[config.mk]
export PLATFORM = asap7
export DESIGN_NAME = vlc_in_sched_flat
export DESIGN_NICKNAME = d
export VERILOG_FILES = /design/src/rtl/vlc_in_sched_if.sv /design/src/rtl/vlc_in_sched.sv /design/src/flat_wrapper.sv
export SDC_FILE = /design/constraint.sdc
export NUM_CORES = 1
export LEC_CHECK = 0
export BUFFER_PORTS_ARGS = -buffer_cell BUFx2_ASAP7_75t_R
export CORE_MARGIN = 1
export CORE_UTILIZATION = 35
export CORNER = WC
export CTS_BUF_LIST = BUFx4_ASAP7_75t_R BUFx8_ASAP7_75t_R
export DETAILED_ROUTE_END_ITERATION = 16
export HOLD_SLACK_MARGIN = 12.0
export PLACE_DENSITY_LB_ADDON = 0.12
export SLEW_MARGIN = 40
export SYNTH_ARGS = -nofsm -noshare
export SYNTH_HDL_FRONTEND = slang
export SYNTH_SLANG_ARGS = --single-unit
[constraint.sdc]
# times in ps, capacitances in fF
create_clock -name clk -period 530 [get_ports clk]
set_input_delay 53 -clock clk [delete_from_list [all_inputs] [get_ports clk]]
set_output_delay 53 -clock clk [all_outputs]
set_load 1 [all_outputs]
[src/rtl/vlc_in_sched_if.sv]
// Requester-side handshake bundle for vlc_in_sched: N_REQ parallel words,
// their valid flags, and the one-hot acceptance strobe.
interface vlc_in_sched_if #(
    parameter int N_REQ  = 4,
    parameter int WORD_W = 8
);
    logic [N_REQ-1:0]        req_valid;
    logic [N_REQ*WORD_W-1:0] req_data;
    logic [N_REQ-1:0]        req_ready;

    modport master (output req_valid, output req_data, input req_ready);
    modport slave  (input req_valid, input req_data, output req_ready);
endinterface

[src/rtl/vlc_in_sched.sv]
// Round-robin scheduler that grants one requester at a time and serializes its
// word MSB-first onto the VLC core input, with a fixed idle gap between frames.
module vlc_in_sched #(
    parameter int N_REQ  = 4,
    parameter int WORD_W = 8,
    parameter int GAP    = 2,
    parameter int CNT_W  = 16
) (
    input  logic                     clk,
    input  logic                     rst,
    input  logic                     i_enable,
    vlc_in_sched_if.slave            req_if,
    output logic                     o_data_in,
    output logic                     o_din_valid,
    output logic                     o_busy,
    output logic [$clog2(N_REQ)-1:0] o_grant_id,
    output logic [CNT_W-1:0]         o_frame_cnt
);
    localparam int ID_W  = $clog2(N_REQ);
    localparam int BIT_W = $clog2(WORD_W);
    localparam int GAP_W = (GAP > 1) ? $clog2(GAP) : 1;

    typedef enum logic [1:0] {ST_IDLE, ST_SHIFT, ST_GAP} state_t;

    state_t            r_state;
    state_t            w_next_state;
    logic [WORD_W-2:0] r_shift;
    logic [BIT_W-1:0]  r_bit_cnt;
    logic [GAP_W-1:0]  r_gap_cnt;
    logic [ID_W-1:0]   r_rr_ptr;
    logic [ID_W-1:0]   r_grant_id;
    logic [CNT_W-1:0]  r_frame_cnt;
    logic              r_data_in;
    logic              r_din_valid;

    logic              w_grant;
    logic [ID_W-1:0]   w_grant_idx;
    logic [ID_W-1:0]   w_next_ptr;
    logic [WORD_W-1:0] w_word;
    logic              w_last_bit;
    logic              w_gap_done;

    assign w_last_bit = (r_bit_cnt == BIT_W'(WORD_W - 1));
    assign w_gap_done = (r_gap_cnt == GAP_W'(GAP - 1));
    assign w_word     = req_if.req_data[w_grant_idx*WORD_W +: WORD_W];

    // Round-robin search from r_rr_ptr plus next-state decode.
    always_comb begin : fsm_comb
        int idx;
        // NOTE: every combinational output is defaulted first so no path leaves it unassigned (no latch).
        w_grant          = 1'b0;
        w_grant_idx      = r_rr_ptr;
        w_next_ptr       = r_rr_ptr;
        w_next_state     = r_state;
        req_if.req_ready = '0;
        idx              = 0;

        if (r_state == ST_IDLE && i_enable) begin
            for (int k = 0; k < N_REQ; k++) begin
                idx = int'(r_rr_ptr) + k;
                if (idx >= N_REQ) idx = idx - N_REQ;
                if (!w_grant && req_if.req_valid[idx]) begin
                    w_grant     = 1'b1;
                    w_grant_idx = ID_W'(idx);
                end
            end
        end

        if (w_grant) begin
            req_if.req_ready[w_grant_idx] = 1'b1;
            w_next_ptr = (w_grant_idx == ID_W'(N_REQ - 1)) ? '0 : w_grant_idx + ID_W'(1);
        end

        case (r_state)
            ST_IDLE:  if (w_grant) w_next_state = ST_SHIFT;
            ST_SHIFT: if (w_last_bit) w_next_state = (GAP == 0) ? ST_IDLE : ST_GAP;
            ST_GAP:   if (w_gap_done) w_next_state = ST_IDLE;
            default:  w_next_state = ST_IDLE;
        endcase
    end

    always_ff @(posedge clk) begin
        // NOTE: sequential state uses non-blocking assignments so every register samples pre-edge values.
        if (rst) r_state <= ST_IDLE;
        else     r_state <= w_next_state;
    end

    always_ff @(posedge clk) begin
        if (rst) begin
            r_shift     <= '0;
            r_bit_cnt   <= '0;
            r_gap_cnt   <= '0;
            r_rr_ptr    <= '0;
            r_grant_id  <= '0;
            r_frame_cnt <= '0;
            r_data_in   <= 1'b0;
            r_din_valid <= 1'b0;
        end else begin
            case (r_state)
                ST_IDLE: begin
                    if (w_grant) begin
                        r_data_in   <= w_word[WORD_W-1];
                        r_shift     <= w_word[WORD_W-2:0];
                        r_din_valid <= 1'b1;
                        r_bit_cnt   <= '0;
                        r_grant_id  <= w_grant_idx;
                        r_rr_ptr    <= w_next_ptr;
                    end
                end
                ST_SHIFT: begin
                    if (w_last_bit) begin
                        r_frame_cnt <= r_frame_cnt + CNT_W'(1);
                        r_data_in   <= 1'b0;
                        r_din_valid <= 1'b0;
                        r_gap_cnt   <= '0;
                    end else begin
                        r_data_in <= r_shift[WORD_W-2];
                        r_shift   <= r_shift << 1;
                        r_bit_cnt <= r_bit_cnt + BIT_W'(1);
                    end
                end
                ST_GAP:  r_gap_cnt <= r_gap_cnt + GAP_W'(1);
                default: ;
            endcase
        end
    end

    assign o_data_in   = r_data_in;
    assign o_din_valid = r_din_valid;
    assign o_busy      = (r_state != ST_IDLE);
    assign o_grant_id  = r_grant_id;
    assign o_frame_cnt = r_frame_cnt;
endmodule

[src/flat_wrapper.sv]
// flat-port wrapper written by rule: the top's interface ports become plain ports
module vlc_in_sched_flat 
#(
    parameter int N_REQ  = 4,
    parameter int WORD_W = 8,
    parameter int GAP    = 2,
    parameter int CNT_W  = 16
)
  (clk, rst, i_enable, o_data_in, o_din_valid, o_busy, o_grant_id, o_frame_cnt, req_if_req_valid, req_if_req_data, req_if_req_ready);
  vlc_in_sched_if #(.N_REQ(N_REQ), .WORD_W(WORD_W)) req_if_i ();
  input  logic clk;
  input  logic rst;
  input  logic i_enable;
  output logic o_data_in;
  output logic o_din_valid;
  output logic o_busy;
  output logic [$clog2(N_REQ)-1:0] o_grant_id;
  output logic [CNT_W-1:0] o_frame_cnt;
  input wire logic [$bits(req_if_i.req_valid)-1:0] req_if_req_valid;
  input wire logic [$bits(req_if_i.req_data)-1:0] req_if_req_data;
  output wire logic [$bits(req_if_i.req_ready)-1:0] req_if_req_ready;
  assign req_if_i.req_valid = req_if_req_valid;
  assign req_if_i.req_data = req_if_req_data;
  assign req_if_req_ready = req_if_i.req_ready;
  vlc_in_sched #(.N_REQ(N_REQ), .WORD_W(WORD_W), .GAP(GAP), .CNT_W(CNT_W)) u_core (.clk(clk), .rst(rst), .i_enable(i_enable), .req_if(req_if_i), .o_data_in(o_data_in), .o_din_valid(o_din_valid), .o_busy(o_busy), .o_grant_id(o_grant_id), .o_frame_cnt(o_frame_cnt));
endmodule
==> impl_metrics.csv, run 1 <==
group,metric,value,unit
outcome,status,"finished clean",
cts,clk_path_buf_depth,2,
worst_setup_path,crit_top_cell,"OR4x2",
timing,period_needed,518,ps
layout,final_cells,411,
detailed_routing,m2_length,263,um
timing,fin_setup_tns,0,ps
worst_setup_path,crit_path_cell_trace,"OR3x1, OR5x2, OR4x2, OR4x2, OR5x1, XNOR2x1, AND2x4",
worst_setup_path,crit_buf_inv,0,
detailed_routing,wire_per_inst,1.61,um
worst_setup_path,criticalPathCategory,"flip-flop to flip-flop",
place,io_buffers,63,
detailed_routing,ant_nets,0,
detailed_routing,m3WireLength,297,um
worst_setup_path,critical-path-max-stage-delay,86,ps
yosys,synth_seq_cells,35,
cts,ctsRootBufferMaster,"BUFx4",
layout,drive_gt1_share,44.6,%
place,place_congestion,0.525,
min_path,hp-class,"primary input to flip-flop",
cts,cts-htree-levels,2,
yosys,synth_area_leaders,"DFFHQNx1 32%, AND3x1 7.6%, BUFx2 6.4%, NAND2x1 6.3%, OA211x2 5.8%",
power,p_leak,498,nW
die,die-width,11.6,um
layout,n_antenna_cell,0,
global_route,track_usage,6.11,%
place,detailed_place_hpwl,532,um
worst_setup_path,endpoint_kind,"flip-flop",
global_route,grt_max_degree,24,
worst_setup_path,cp-start-kind,"flip-flop",
die,die_area,134,sq um
detailed_routing,vias_per_cell,6.26,
cts,cts_tree,"done",
power,ir_drop,1.31,mV
yosys,synth_top_area_share,31.8,%
worst_setup_path,cp_top_family,"simple AND/OR/NAND/NOR gates",
timing,relSlewSlack,60.0,%
worst_setup_path,worstPathArrival,580,ps
layout,syn2layout_area_growth,24.7,%
detailed_routing,drtIter0Drc,56,
detailed_routing,vias,2574,
yosys,synth.avg_cell_area,0.119,sq um
yosys,synth_warnings,1,
worst_setup_path,path_max_fanout,4,
timing,fmax,1.93,GHz
yosys,seq_area_frac_synth,31.8,%
cts,clk_latency,79,ps
yosys,syn-num-nets,308,
worst_setup_path,crit_slowest_cell,"DFFHQNx1",
cts,clkTransAtPathRegs,34,ps
global_route,grt_pass1_wl,1100,um
timing,timing.final.crit_share,97.8,%
yosys,postSynthCellCount,269,
detailed_routing,wirelength,663,um
detailed_routing,drc_errors,0,
yosys,synth_area_leader_cell,"DFFHQNx1",
timing,fin_skew,4.98,ps
timing,tightest_slew,128,ps
global_route,grt_pass1_vias,2384,
yosys,syn_area,32.1,sq um
cts,cts_num_sinks,35,
worst_setup_path,required,592,ps
layout,nNetsFinal,379,
die,core_area,89.8,sq um
die,die_y,11.6,um
detailed_routing,dr.pass1.iters,2,
flow_run,cap_violations,0,
power,power_density,4070,nW/um^2
die,rows,35,
cts,cts_buffers,5,
timing,setup_viol,0,
die,start_util,35.8,%
detailed_routing,wl_m4,82,um
timing,drv_slew,0,
global_route,grt_overflow,0,
place,dp_cells,394,
yosys,ys_types,30,
die,ioPinCount,64,
timing,final-hold-violation-count,0,
layout,post-route-util,44.6,%
timing,rsz0062_at_grt,"true",
## power breakdown
| part | leakage, nW | switching, W | internal, W | total [W] |
|---|---|---|---|---|
| combinational | 390 | 0.0000239 | 0.0000249 | 0.0000492 |
| clock | 16.3 | 0.0000210 | 0.0000240 | 0.0000450 |
| sequential | 92.1 | 0.00000246 | 0.0000664 | 0.0000689 |
## final timing paths
kind / start / endpoint / slack (ps) / depth (start not counted)
worst min-delay path: rst / u_core.r_state[1] / 30 / 3
worst max-delay path: u_core.r_bit_cnt[0] / u_core.o_frame_cnt[15] / 12 / 7
worst min register to register: u_core.o_frame_cnt[14] / u_core.o_frame_cnt[14] / 85 / 1
worst max register to register: u_core.r_bit_cnt[0] / u_core.o_frame_cnt[15] / 12 / 7
## sequential cells by signal, summed over array words and instances, names as in the netlist
signal / flops
u_core.o_data_in: 1
u_core.o_din_valid: 1
u_core.o_frame_cnt: 16
u_core.o_grant_id: 2
u_core.r_bit_cnt: 3
u_core.r_gap_cnt: 1
u_core.r_rr_ptr: 2
u_core.r_shift: 7
u_core.r_state: 2
## synthesized netlist by cell type (all sizes together)
cell,number
AOI21,8
INV,30
NAND3,1
OR3,11
OR5,2
AO32,2
OAI22,4
XNOR2,8
OR2,5
AND3,28
AOI211,3
AO22,2
OAI21,10
AND2,10
AO221,7
BUF,28
NOR3,1
NOR2,11
OR4,5
AO21,12
OA211,16
DFFHQN,35
OA21,7
NAND2,23
## cells by family (layout without fill, tap and decap cells)
| group | count (synthesis) | in the layout | synth area share (%) |
|---|---|---|---|
| buffers and inverters | 58 | 130 | 10.4 |
| AND/OR/NAND/NOR | 97 | 97 | 27.7 |
| flip-flops | 35 | 35 | 31.8 |
| XOR/XNOR | 8 | 8 | 4.04 |
| AO/OA/AOI/OAI | 71 | 71 | 26.1 |
## cells in the final DEF, fill, tap and decap left out, drive strengths merged
cell type	count
BUF	99
DFFHQN	35
INV	31
AND3	28
NAND2	23
OA211	16
AO21	12
NOR2	11
OR3	11
OAI21	10
AND2	10
AOI21	8
XNOR2	8
OA21	7
AO221	7
OR2	5
OR4	5
OAI22	4
AOI211	3
AO22	2
AO32	2
OR5	2
NOR3	1
NAND3	1
## worst reg2reg max path: cells and delay by family (launching register included)
family	cells	stage delay, ps
xor+xnor	1	25
flops	1	86
simple gates	6	390
## area by class of cell
type	count	area, sq um
multi-input cells	176	18.7
inverters	30	1.33
flip-flops and latches	35	10.2
fillers	471	49.7
clock inverters	1	0.0875
well taps	70	2.04
clock buffers	7	0.860
repair buffers	92	6.85
## metrics by stage
| step | power, W | hold WS [ps] | worst slack, ps | area (sq um) |
|---|---|---|---|---|
| floorplan | 0.000110 | 80.5 | -28.4 | 32.1 |
| finish | 0.000163 | 30.3 | 11.6 | 40.1 |
| detailed placement | 0.000118 | 84.9 | 8.93 | 38.2 |
| global placement | 0.000119 | 85.3 | 13.1 | 38.2 |
| global route | 0.000169 | 29.6 | -1.95 | 40.1 |
| CTS | 0.000163 | 29.5 | 1.20 | 39.5 |
## repair_timing
action | CTS | global route
setup buffers | 2 | 5
pin swaps | 0 | 3
endpoints found under the hold margin | 4 | 0
resized for setup | 3 | 2
endpoints found under the setup margin | 4 | 5
hold buffers | 1 | 0
## metal layers
metal	track usage [%]	vias to the layer above	share of wire (%)
M1	-	1060	-
M2	13.4	1351	40
M3	11.1	144	45
M4	3.66	19	12
M5	2.00	0	2.9
M6	0	0	0
M7	0	-	0
Note: power is estimated with default switching activity, not from simulation.
==> run 2, diff against run 1 <==
CTS_BUF_LIST = BUFx2_ASAP7_75t_R BUFx4_ASAP7_75t_R BUFx8_ASAP7_75t_R   (was BUFx4_ASAP7_75t_R BUFx8_ASAP7_75t_R)
==> impl_metrics.csv, run 2 (synthesis gave the netlist of run 1 again) <==
group,metric,value,unit
worst_setup_path,reg2reg_to,"u_core.o_frame_cnt[15]",
place,detailed_place_hpwl,532,um
detailed_routing,vias,2599,
detailed_routing,wire_per_inst,1.61,um
layout,n_antenna_cell,0,
timing,fin_ws,4.14,ps
global_route,grt_max_degree,24,
power,p_leak,500,nW
global_route,m4_usage,3.66,%
place,place_ws,8.93,ps
min_path,min_delay_path_depth,3,
timing,fin_skew,8.76,ps
power,power_density,3940,nW/um^2
die,rows,35,
layout,syn2layout_area_growth,25.3,%
cts,cts-htree-levels,2,
place,io_buffers,63,
die,die-width,11.6,um
layout,nNetsFinal,383,
worst_setup_path,worstPathArrival,585,ps
cts,ctsRootBufferMaster,"BUFx2",
global_route,gr-usage-m3,11.0,%
cts,clk_latency,78,ps
worst_setup_path,criticalPathCategory,"flip-flop to flip-flop",
detailed_routing,drtIter0Drc,52,
cts,cts_num_sinks,35,
detailed_routing,vias_per_cell,6.26,
detailed_routing,wirelength,667,um
timing,timing.final.crit_share,99.2,%
global_route,top_usage_layer,"M2",
timing,fmax,1.90,GHz
timing,tightest_slew,126,ps
worst_setup_path,endpoint_kind,"flip-flop",
layout,largest_reg_flops,16,
die,ioPinCount,64,
global_route,grt_pass1_vias,2389,
timing,rsz0062_at_grt,"true",
global_route,m2_usage,13.3,%
min_path,hp-class,"primary input to flip-flop",
worst_setup_path,r2r_setup_slack,4,ps
die,die_area,134,sq um
layout,final_common_cell,"BUFx2",
die,die_y,11.6,um
worst_setup_path,r2r_start,"u_core.r_bit_cnt[0]",
detailed_routing,m2_length,263,um
worst_setup_path,path_max_fanout,4,
worst_setup_path,required,589,ps
outcome,status,"finished clean",
detailed_routing,wl_m4,79,um
global_route,track_usage,6.09,%
cts,cts_tree,"done",
cts,cts_buffers,5,
detailed_routing,dr.pass1.iters,2,
flow_run,cap_violations,0,
layout,drive_gt1_share,46.1,%
power,ir_drop,1.10,mV
timing,setup_viol,0,
layout,post-route-util,44.8,%
timing,period_needed,526,ps
detailed_routing,drc_errors,0,
min_path,min_from,"rst",
place,place_congestion,0.525,
global_route,grt_pass1_wl,1090,um
cts,clkTransAtPathRegs,54,ps
timing,relSlewSlack,60.5,%
timing,fin_setup_tns,0,ps
layout,final_cell_mix,"95 x BUFx2, 34 x DFFHQNx1, 28 x INVx1, 27 x AND3x1, 22 x NAND2x1",
worst_setup_path,cp-start-kind,"flip-flop",
detailed_routing,ant_nets,0,
global_route,grt_overflow,0,
timing,final-hold-violation-count,0,
detailed_routing,m3WireLength,303,um
layout,fill_cells,470,
die,start_util,35.8,%
worst_setup_path,rr_worst_depth,7,
die,core_area,89.8,sq um
cts,clk_path_buf_depth,2,
timing,drv_slew,0,
min_path,min_to,"u_core.r_state[1]",
run 2: cell count changes in the layout (fill, tap and decap cells not counted):
cell	delta
BUFx2	+9
DFFHQNx1	-1
DFFHQNx2	+1
AO221x2	+1
INVx2	+1
AO221x1	-1
BUFx4	-5
INVx1	-1
run 2: worst max path at each step:
stage                         from                      to  slack [ps]  cells after the start
6_report       u_core.r_bit_cnt[0]  u_core.o_frame_cnt[15]           4                      7
5_1_grt        u_core.r_bit_cnt[2]  u_core.o_frame_cnt[15]         -10                      7
2_1_floorplan  u_core.r_bit_cnt[0]  u_core.o_frame_cnt[15]         -28                      7
3_3_place_gp   u_core.r_bit_cnt[1]  u_core.o_frame_cnt[15]          13                      7
4_1_cts        u_core.r_bit_cnt[0]  u_core.o_frame_cnt[15]         0.8                      7
3_5_place_dp   u_core.r_bit_cnt[0]  u_core.o_frame_cnt[15]           9                      7
run 2: final cells by class:
type / count / area, sq um / share of cell area, %
Tap cell: 70 / 2.04 / 5.07
Clock buffer: 7 / 0.714 / 1.77
Timing Repair Buffer: 96 / 7.14 / 17.7
Sequential cell: 35 / 10.2 / 25.4
Clock inverter: 1 / 0.0875 / 0.217
Inverter: 30 / 1.34 / 3.33
Multi-Input combinational cell: 176 / 18.7 / 46.5
run 2: per-layer routing:
layer	vias to the layer above	part of all wire [%]
M1	1068	-
M3	137	45
M5	0	3.0
M4	21	12
M6	0	0
M2	1373	39
M7	-	0
run 2: repair_timing:
item	4_1_cts	5_1_grt
endpoints found under the setup margin	4	6
endpoints found under the hold margin	5	0
pin swaps	1	3
setup buffers	2	9
hold buffers	1	0
resized for setup	6	2
run 2: critical path, cell delays in order, from the launching register on:
cell and delay [ps]:
DFFHQNx1 92, OR3x1 52, OR5x2 76, OR4x2 74, OR4x2 78, OR5x1 78
XNOR2x1 25, AND2x4 31
run 2: report_power, final:
part	switching, W	total, W	internal (W)
Combinational	0.0000241	0.0000505	0.0000260
Clock	0.0000207	0.0000389	0.0000182
Sequential	0.00000276	0.0000690	0.0000662
Total	0.0000476	0.000158	0.000110
run 2: metrics by stage:
| stage | hold WS, ps | power, W | cell area, sq um | std cells |
|---|---|---|---|---|
| floorplan | 80.5 | 0.000110 | 32.1 | 269 |
| global placement | 85.3 | 0.000119 | 38.2 | 394 |
| detailed placement | 84.9 | 0.000118 | 38.2 | 394 |
| CTS | 24.2 | 0.000157 | 39.4 | 405 |
| global route | 21.8 | 0.000164 | 40.3 | 415 |
| finish | 25.6 | 0.000158 | 40.3 | 415 |
==> run 3, diff against run 2 <==
BUFFER_PORTS_ARGS = -buffer_cell BUFx4_ASAP7_75t_R   (was -buffer_cell BUFx2_ASAP7_75t_R)
PLACE_DENSITY = 0.61   (was default)
PLACE_DENSITY_LB_ADDON = default   (was 0.12)
==> impl_metrics.csv, run 3 (synthesis gave the netlist of run 1 again) <==
group,metric,value,unit
die,die_area,134,sq um
worst_setup_path,reg2reg_to,"u_core.o_frame_cnt[15]",
worst_setup_path,path_depth,7,
detailed_routing,dr.pass1.iters,2,
detailed_routing,wirelength,649,um
cts,cts_tree,"done",
cts,cts_num_sinks,35,
detailed_routing,drc_errors,0,
detailed_routing,m3WireLength,286,um
worst_setup_path,crit_slowest_cell,"DFFHQNx1",
cts,clk_latency,80,ps
worst_setup_path,worstPathArrival,589,ps
detailed_routing,maxUsedRoutingLayer,"M5",
worst_setup_path,cp-start-kind,"flip-flop",
timing,fmax,1.89,GHz
cts,clkTransAtPathRegs,55,ps
global_route,grt_pass1_vias,2444,
cts,ctsRootBufferMaster,"BUFx2",
die,core_area,89.8,sq um
cts,clk_path_buf_depth,2,
layout,drive_gt1_share,44.9,%
worst_setup_path,path_max_fanout,4,
power,ir_drop,0.932,mV
timing,relSlewSlack,65.6,%
die,die_y,11.6,um
die,rows,35,
worst_setup_path,crit_path_cell_trace,"OR3x1, OR5x2, OR4x2, OR4x2, OR5x1, XNOR2x1, AND2x4",
worst_setup_path,critPathLaunch,"u_core.r_bit_cnt[0]",
timing,period_needed,529,ps
layout,syn2layout_area_growth,29.7,%
worst_setup_path,required,591,ps
worst_setup_path,critical-path-max-stage-delay,93,ps
detailed_routing,wire_per_inst,1.57,um
die,die-width,11.6,um
cts,cts-htree-levels,2,
worst_setup_path,r2r_start,"u_core.r_bit_cnt[0]",
place,detailed_place_hpwl,527,um
global_route,grt_overflow,0,
worst_setup_path,cp_top_family,"simple AND/OR/NAND/NOR gates",
timing,drv_slew,0,
place,place_congestion,0.529,
place,dp_cells,395,
detailed_routing,drtIter0Drc,88,
detailed_routing,vias_per_cell,6.06,
layout,final_cell_mix,"63 x BUFx4, 35 x DFFHQNx1, 32 x BUFx2, 29 x INVx1, 27 x AND3x1",
power,power_density,3660,nW/um^2
place,io_buffers,63,
global_route,track_usage,6.20,%
layout,final_cells,413,
timing,timing.final.crit_share,99.8,%
place,post_dp_cell_area,40.1,sq um
timing,fin_setup_tns,0,ps
die,ioPinCount,64,
timing,rsz0062_at_grt,"true",
layout,nNetsFinal,381,
worst_setup_path,crit_top_cell,"OR4x2",
detailed_routing,m2_length,274,um
global_route,grt_max_degree,23,
global_route,grt_pass1_wl,1110,um
min_path,min_from,"rst",
flow_run,cap_violations,0,
min_path,hp-class,"primary input to flip-flop",
worst_setup_path,r2r_setup_slack,1,ps
worst_setup_path,criticalPathCategory,"flip-flop to flip-flop",
power,p_leak,562,nW
detailed_routing,ant_nets,0,
worst_setup_path,endpoint_kind,"flip-flop",
timing,setup_viol,0,
timing,tightest_slew,110,ps
outcome,status,"finished clean",
cts,cts_buffers,5,
worst_setup_path,crit_buf_inv,0,
detailed_routing,vias,2501,
layout,n_antenna_cell,0,
worst_setup_path,crit_end,"u_core.o_frame_cnt[15]",
layout,largest_reg_flops,16,
layout,fin_area,41.7,sq um
detailed_routing,wl_m4,74,um
timing,final-hold-violation-count,0,
layout,final_common_cell,"BUFx4",
die,start_util,35.8,%
timing,fin_skew,8.44,ps
worst_setup_path,rr_worst_depth,7,
[run 3: report_power, final]
| group | internal (W) | switching, W |
|---|---|---|
| Clock | 0.0000101 | 0.0000209 |
| Sequential | 0.0000661 | 0.00000240 |
| Combinational | 0.0000283 | 0.0000242 |
[run 3: tightest hold or removal path: stages]
cell and delay (ps):
BUFx2 19, BUFx4 41, AOI211x1 17
[run 3: worst min-delay path by stage]
stage / endpoint / depth (start not counted)
floorplan: u_core.o_frame_cnt[14] / 1
global placement: u_core.o_frame_cnt[14] / 1
detailed placement: u_core.o_frame_cnt[14] / 1
CTS: u_core.r_bit_cnt[0] / 3
global route: u_core.r_bit_cnt[0] / 3
finish: u_core.r_bit_cnt[0] / 3
[run 3: repair_timing]
| item | CTS | global route |
|---|---|---|
| setup endpoints to repair | 4 | 5 |
| hold endpoints to repair | 5 | 0 |
| pin swaps | 0 | 2 |
| hold buffers | 1 | 0 |
| resized for setup | 4 | 1 |
| setup buffers | 4 | 4 |
[run 3: routing by layer]
metal,up-vias,track usage (%)
M7,-,0
M6,0,0
M5,0,1.39
M4,21,3.89
M3,118,11.4
M2,1298,13.8
M1,1064,-
[run 3: metrics by stage]
step / hold WS (ps) / util, % / total power, W / setup slack (ps)
after floorplan: 80.5 / - / 0.000110 / -28.4
after global placement: 85.2 / 44.6 / 0.000121 / 16.0
after detailed placement: 84.2 / 44.6 / 0.000122 / 11.6
after CTS: 20.2 / 45.9 / 0.000152 / 1.59
after global routing: 18.9 / 46.4 / 0.000158 / -8.19
final: 22.6 / 46.4 / 0.000153 / 1.28
[run 3: layout make-up]
cell class                      instances  area (sq um)
Fill cell                             505          48.1
Sequential cell                        35          10.2
Multi-Input combinational cell        176          18.7
Inverter                               30          1.33
Timing Repair Buffer                   94          8.82
Tap cell                               70          2.04
Clock buffer                            6         0.437
Clock inverter                          2         0.146
